===== config.mk =====
export PLATFORM = asap7
export DESIGN_NAME = vec_mem_seq
export DESIGN_NICKNAME = d
export VERILOG_FILES = /design/src/rtl/cvp14_pkg.sv /design/src/rtl/vms_valid_pipe.sv /design/src/rtl/vec_mem_seq.sv
export SDC_FILE = /design/constraint.sdc
export NUM_CORES = 2
export LEC_CHECK = 0
export ABC_AREA = 1
export BUFFER_PORTS_ARGS = -buffer_cell BUFx2_ASAP7_75t_R
export CAP_MARGIN = 25
export CORE_MARGIN = 2.5
export CORE_UTILIZATION = 63
export CORNER = WC
export DETAILED_ROUTE_END_ITERATION = 8
export PLACE_DENSITY = 0.87
export SLEW_MARGIN = 20
export SYNTH_ARGS = -nofsm -noshare
export SYNTH_HDL_FRONTEND = slang
export SYNTH_SLANG_ARGS = --single-unit

===== constraint.sdc =====
# times in ps, capacitances in fF
create_clock -name Clk -period 1470 [get_ports Clk]
set_clock_uncertainty 20 [all_clocks]
set_input_delay 147 -clock Clk [delete_from_list [all_inputs] [get_ports Clk]]
set_output_delay 147 -clock Clk [all_outputs]
set_load 1 [all_outputs]

===== src/rtl/cvp14_pkg.sv =====
// Shared CVP14 datapath definitions: vector geometry, memory-op encodings and
// the vector memory sequencer state encoding.
package cvp14_pkg;

    localparam int NWORDS = 16;
    localparam int WORD_W = 16;
    localparam int ADDR_W = 16;

    localparam logic OP_VLD = 1'b0;
    localparam logic OP_VST = 1'b1;

    typedef enum logic [2:0] {
        VMS_IDLE     = 3'd0,
        VMS_LD_ISSUE = 3'd1,
        VMS_LD_DRAIN = 3'd2,
        VMS_ST_ISSUE = 3'd3,
        VMS_DONE     = 3'd4
    } vms_state_t;

endpackage


===== src/rtl/vms_valid_pipe.sv =====
// Read-return tracker: delays {valid, lane} from the issue cycle to the cycle
// in which DataIn for that lane is on the bus, and flags the final lane.
module vms_valid_pipe #(
    parameter int RD_LAT = 1,
    parameter int LANE_W = 4,
    parameter int NWORDS = 16
) (
    input  logic              Clk,
    input  logic              Reset_n,
    input  logic              issue,
    input  logic [LANE_W-1:0] issue_lane,
    output logic              cap_valid,
    output logic [LANE_W-1:0] cap_lane,
    output logic              last_done
);

    // Stage 0 is the issue cycle itself: with RD_LAT=1 DataIn arrives in the
    // same cycle as RD, so only RD_LAT-1 registered stages are needed.
    generate
        if (RD_LAT <= 1) begin : g_comb
            assign cap_valid = issue;
            assign cap_lane  = issue_lane;
        end else begin : g_sr
            logic [LANE_W:0] sr [RD_LAT-1];

            always_ff @(posedge Clk) begin
                if (!Reset_n) begin
                    for (int k = 0; k < RD_LAT - 1; k++) begin
                        sr[k] <= '0;
                    end
                end else begin
                    sr[0] <= {issue, issue_lane};
                    for (int k = 1; k < RD_LAT - 1; k++) begin
                        sr[k] <= sr[k-1];
                    end
                end
            end

            assign {cap_valid, cap_lane} = sr[RD_LAT-2];
        end
    endgenerate

    // One cycle after the last lane is written into the buffer.
    always_ff @(posedge Clk) begin
        if (!Reset_n) begin
            last_done <= 1'b0;
        end else begin
            last_done <= cap_valid && (cap_lane == LANE_W'(NWORDS - 1));
        end
    end

endmodule


===== src/rtl/vec_mem_seq.sv =====
// Vector memory sequencer: moves one NWORDS-lane vector register to or from
// the single-port memory bus, one word per cycle, with an atomic VecOut update.
module vec_mem_seq #(
    parameter int NWORDS = cvp14_pkg::NWORDS,
    parameter int WORD_W = cvp14_pkg::WORD_W,
    parameter int RD_LAT = 1
) (
    input  logic                     Clk,
    input  logic                     Reset_n,
    input  logic                     Start,
    input  logic                     Op,
    input  logic [15:0]              BaseAddr,
    input  logic [NWORDS*WORD_W-1:0] VecIn,
    output logic [NWORDS*WORD_W-1:0] VecOut,
    output logic                     Busy,
    output logic                     Done,
    output logic [15:0]              Addr,
    output logic                     RD,
    output logic                     WR,
    output logic [WORD_W-1:0]        DataOut,
    input  logic [WORD_W-1:0]        DataIn,
    output logic [2:0]               fsm_state
);
    import cvp14_pkg::*;

    localparam int LANE_W = $clog2(NWORDS);
    localparam int VEC_W  = NWORDS * WORD_W;
    localparam logic [LANE_W-1:0] LAST_LANE = LANE_W'(NWORDS - 1);

    vms_state_t        state;
    logic [LANE_W-1:0] lane;
    logic [15:0]       base_q;
    logic [VEC_W-1:0]  vec_q;
    logic [VEC_W-1:0]  buf_q;
    logic              issue_rd;
    logic              issue_wr;
    logic              cap_valid;
    logic [LANE_W-1:0] cap_lane;
    logic              last_done;

    assign issue_rd  = (state == VMS_LD_ISSUE);
    assign issue_wr  = (state == VMS_ST_ISSUE);
    assign RD        = issue_rd;
    assign WR        = issue_wr;
    assign Addr      = (issue_rd || issue_wr) ? base_q + 16'(lane) : 16'h0000;
    assign DataOut   = issue_wr ? vec_q[int'(lane)*WORD_W +: WORD_W] : '0;
    assign Busy      = (state != VMS_IDLE);
    assign Done      = (state == VMS_DONE);
    assign fsm_state = state;

    vms_valid_pipe #(
        .RD_LAT (RD_LAT),
        .LANE_W (LANE_W),
        .NWORDS (NWORDS)
    ) u_pipe (
        .Clk        (Clk),
        .Reset_n    (Reset_n),
        .issue      (issue_rd),
        .issue_lane (lane),
        .cap_valid  (cap_valid),
        .cap_lane   (cap_lane),
        .last_done  (last_done)
    );

    always_ff @(posedge Clk) begin
        if (!Reset_n) begin
            state  <= VMS_IDLE;
            lane   <= '0;
            base_q <= '0;
            vec_q  <= '0;
            buf_q  <= '0;
            VecOut <= '0;
        end else begin
            if (cap_valid) begin
                buf_q[int'(cap_lane)*WORD_W +: WORD_W] <= DataIn;
            end

            case (state)
                VMS_IDLE: begin
                    if (Start) begin
                        base_q <= BaseAddr;
                        vec_q  <= VecIn;
                        lane   <= '0;
                        state  <= (Op == OP_VST) ? VMS_ST_ISSUE : VMS_LD_ISSUE;
                    end
                end
                VMS_LD_ISSUE: begin
                    lane <= lane + 1'b1;
                    if (lane == LAST_LANE) begin
                        state <= VMS_LD_DRAIN;
                    end
                end
                VMS_LD_DRAIN: begin
                    // Whole vector published in one edge so readers never see a mix.
                    if (last_done) begin
                        VecOut <= buf_q;
                        state  <= VMS_DONE;
                    end
                end
                VMS_ST_ISSUE: begin
                    lane <= lane + 1'b1;
                    if (lane == LAST_LANE) begin
                        state <= VMS_DONE;
                    end
                end
                VMS_DONE: begin
                    state <= VMS_IDLE;
                end
                default: begin
                    state <= VMS_IDLE;
                end
            endcase
        end
    end

endmodule

==> results.md <==
* # resized after CTS at 0
* CTS sink cnt at 792
* Final setup viols at 0
* Crit path arrival time at 840 ps
* Maximum root-to-sink buffer count at 3
* DRC Markers at 0
* Filler cells at 4045
* Clock latency on the worst-skew pair at 145 ps
* Largest net degree at the start of global routing at 119
* Compound-Gate Fraction of Synth Area at 0.259
* Tcrit/Tclk final at 0.685
* Worst-Margin Slew at 260 ps
* Switching portion of total power at 0.262
* Synth Warn # at 1
* All-Layer GR Usage at 0.125
* TritonCTS clock tree: done
* # rows at 107
* Num CTS Buffers at 43
* GR Util M4 at 0.0639
* Die ar. at 1160 um^2
* Crit Path Category: reg -> out
* 1st-pass router iterations at 5
* Most Frequent Cell on Critical Path: BUFx2
* CTS H-Tree Depth at 2
* Slew margin rel. at 0.188
* Yosys reg bits at 792
* Sequential area share after synthesis at 0.432
* Final GP Congestion at 0.582
* Critical Path Fanout Max at 49
* Setup Fix Bufs, Post-CTS at 0
* CP max-delay cell: BUFx2
* Startpoint Class: flop
* Unrepaired setup endpoints after global routing: no
* Tmin final at 1007 ps
* Layout area overhead at 2.52%
* ANT nets after route at 0
* Hold Crit Class: in -> reg
* GR Overflow Total at 0
* Mapped Nets at 4577
* Core area at 839 um^2
* CTS Root Cell: BUFx8
* Share of cells above drive strength 1 at 0.407
* Die height at 34.1 um
* Design Power at 1.13 mW
* I/O pin total at 587
* Chip width at 34.1 um
* First-pass GRT wire length at 18100 um
* Most crowded layer after global routing: M2
* Pwr dens at 2060 nW/um^2
* Top cell type's share of synthesized area at 0.432
* Number of diodes at 0
* Area share of fa/ha/maj cells after synthesis at 0.000382
* # hold bufs at CTS at 0
* Routed vias/inst at 7.75
* Crit. End Element: output port
* Maxcap violations at 0
* Area leader, netlist: DFFHQNx1
* Comb pwr share at 0.155
* Psw at 0.295 mW
* Routed len/inst at 2.89 um
* Max Clock Freq at 993 MHz
* XOR/XNOR share of the synthesized area at 0.00120
* Outcome: finished clean
* M3 GRT Util at 0.242
* Starting Density at 0.637
* Wirelength, routed at 12700 um
* Register area at 231 um^2
* Number of distinct library cells after synthesis at 35
* Multi-input logic area at 213 um^2
* Reg power frac at 0.511
* R2R Setup Slk at 671 ps
* DRT iter0 DRCs at 991
* Fin. Hold Viols at 0
* Total number of vias at 34139
* WP data required at 1303 ps
* Final Slew Violations at 0
* Int Power at 0.824 mW
* Worst-path clk slew at 26 ps
* Vias in the first global route at 29852
* Synth top area cells: DFFHQNx1, OA211x2, BUFx2, NAND2x1, OA21x2
* Leakage at 7510 nW
* Post-Syn Area per Cell at 0.125 um^2
* CP peak stage delay at 140 ps
* Mapped Area at 534 um^2
* Detail Placement HPWL at 9310 um
* Combinational family with the most area after synthesis: compound AO/OA/AOI/OAI gates
* Setup TNS at 0 ps
* Port-buffer cells at 586
* Worst-path cell chain: NOR2x1, INVx4, BUFx2, OAI22x1, OA21x2, OAI21x1, AOI21x1, BUFx2
* Post-Syn Instances at 4284
* IR drop worst, VDD at 1.22 mV
* Simple-gate share of the synthesized area at 0.138
* NumNets Final at 4396
* GR Util M2 at 0.273
* Clock share of power at 0.334
* Hold Slack at 29.8 ps
logic make-up (layout without fill, tap and decap cells):
logic type / after synthesis / in the layout
fa+ha+maj: 1 / 1
buf+inv: 1455 / 1308
compound gates: 1203 / 1203
xor+xnor: 4 / 4
flops: 792 / 792
simple gates: 829 / 829
synthesized netlist by cell type, drive strengths merged:
cell type  instances
NOR2             103
OR3                8
OR2                3
OA22              32
OR4               13
BUF              867
AOI211            11
NAND2            617
OA21             276
AND3              21
AND4               8
AO21              71
AND2              48
INV              588
NOR3               1
OA211            568
AO22               1
XOR2               4
FA                 1
OR5                2
AOI21            106
OAI21             42
AND5               3
OAI22             96
NAND3              2
DFFHQN           792
layout make-up:
type / count / share of cell area
Clock inverter: 15 / 0.00325
Clock buffer: 64 / 0.0314
Timing Repair Buffer: 641 / 0.0921
Tap cell: 268 / 0.0143
Inverter: 588 / 0.0476
Sequential cell: 792 / 0.422
Multi-Input combinational cell: 2037 / 0.390
flip-flops by register name, summed over array words and instances (netlist names):
| register | flops |
|---|---|
| VecOut | 256 |
| buf_q | 256 |
| vec_q | 256 |
| base_q | 16 |
| lane | 4 |
| fsm_state | 3 |
| u_pipe.last_done | 1 |
power groups by stage:
stage	registers, mW	logic (mW)	clock network, mW
floorplan	0.587	0.167	0
global placement	0.592	0.164	0
detailed placement	0.592	0.166	0
CTS	0.575	0.166	0.376
global route	0.576	0.181	0.390
finish	0.575	0.174	0.377
per-stage QoR:
step | setup slack [ps] | instance area (um^2) | util | std cells
finish | 463 | 548 | 0.653 | 4405
global route | 431 | 548 | 0.653 | 4405
CTS | 454 | 544 | 0.648 | 4389
detailed placement | 614 | 525 | 0.625 | 4310
global placement | 629 | 525 | 0.625 | 4310
floorplan | 833 | 534 | - | 4284
layer usage:
metal  wire [um]  part of all wire
M2          4390              0.34
M3          5890              0.46
M4          1850              0.15
M5           595             0.047
M6             4           0.00031
M7             0                 0
critical path, delay by kind of cell (launching register included):
kind                   cells  cell delay, ps
AND/OR/NAND/NOR            1              85
AO/OA/AOI/OAI              4             135
buffers and inverters      3             302
flip-flops                 1             139
path summary, 6_finish.rpt:
path                                 start         end  depth (start not counted)
worst max-delay path               lane[0]  DataOut[3]                          8
worst min-delay path             VecIn[23]   vec_q[23]                          2
worst max register to register     lane[2]   buf_q[85]                          8
worst min register to register  buf_q[103]  buf_q[103]                          1
placed cells by master (no fill, tap or decap), types with 11 or more instances in the layout:
cell	count
OA21x2	276
AND3x1	19
INVx1	571
AOI211x1	11
NAND2x1	613
OA22x2	32
OA211x2	568
AO21x1	71
OR4x1	12
BUFx5	13
INVx2	12
BUFx10	11
NOR2x1	96
AND2x2	48
DFFHQNx1	790
OAI21x1	42
BUFx2	611
BUFx16f	45
AOI21x1	106
OAI22x1	96
Note: power is estimated with default switching activity, not from simulation.
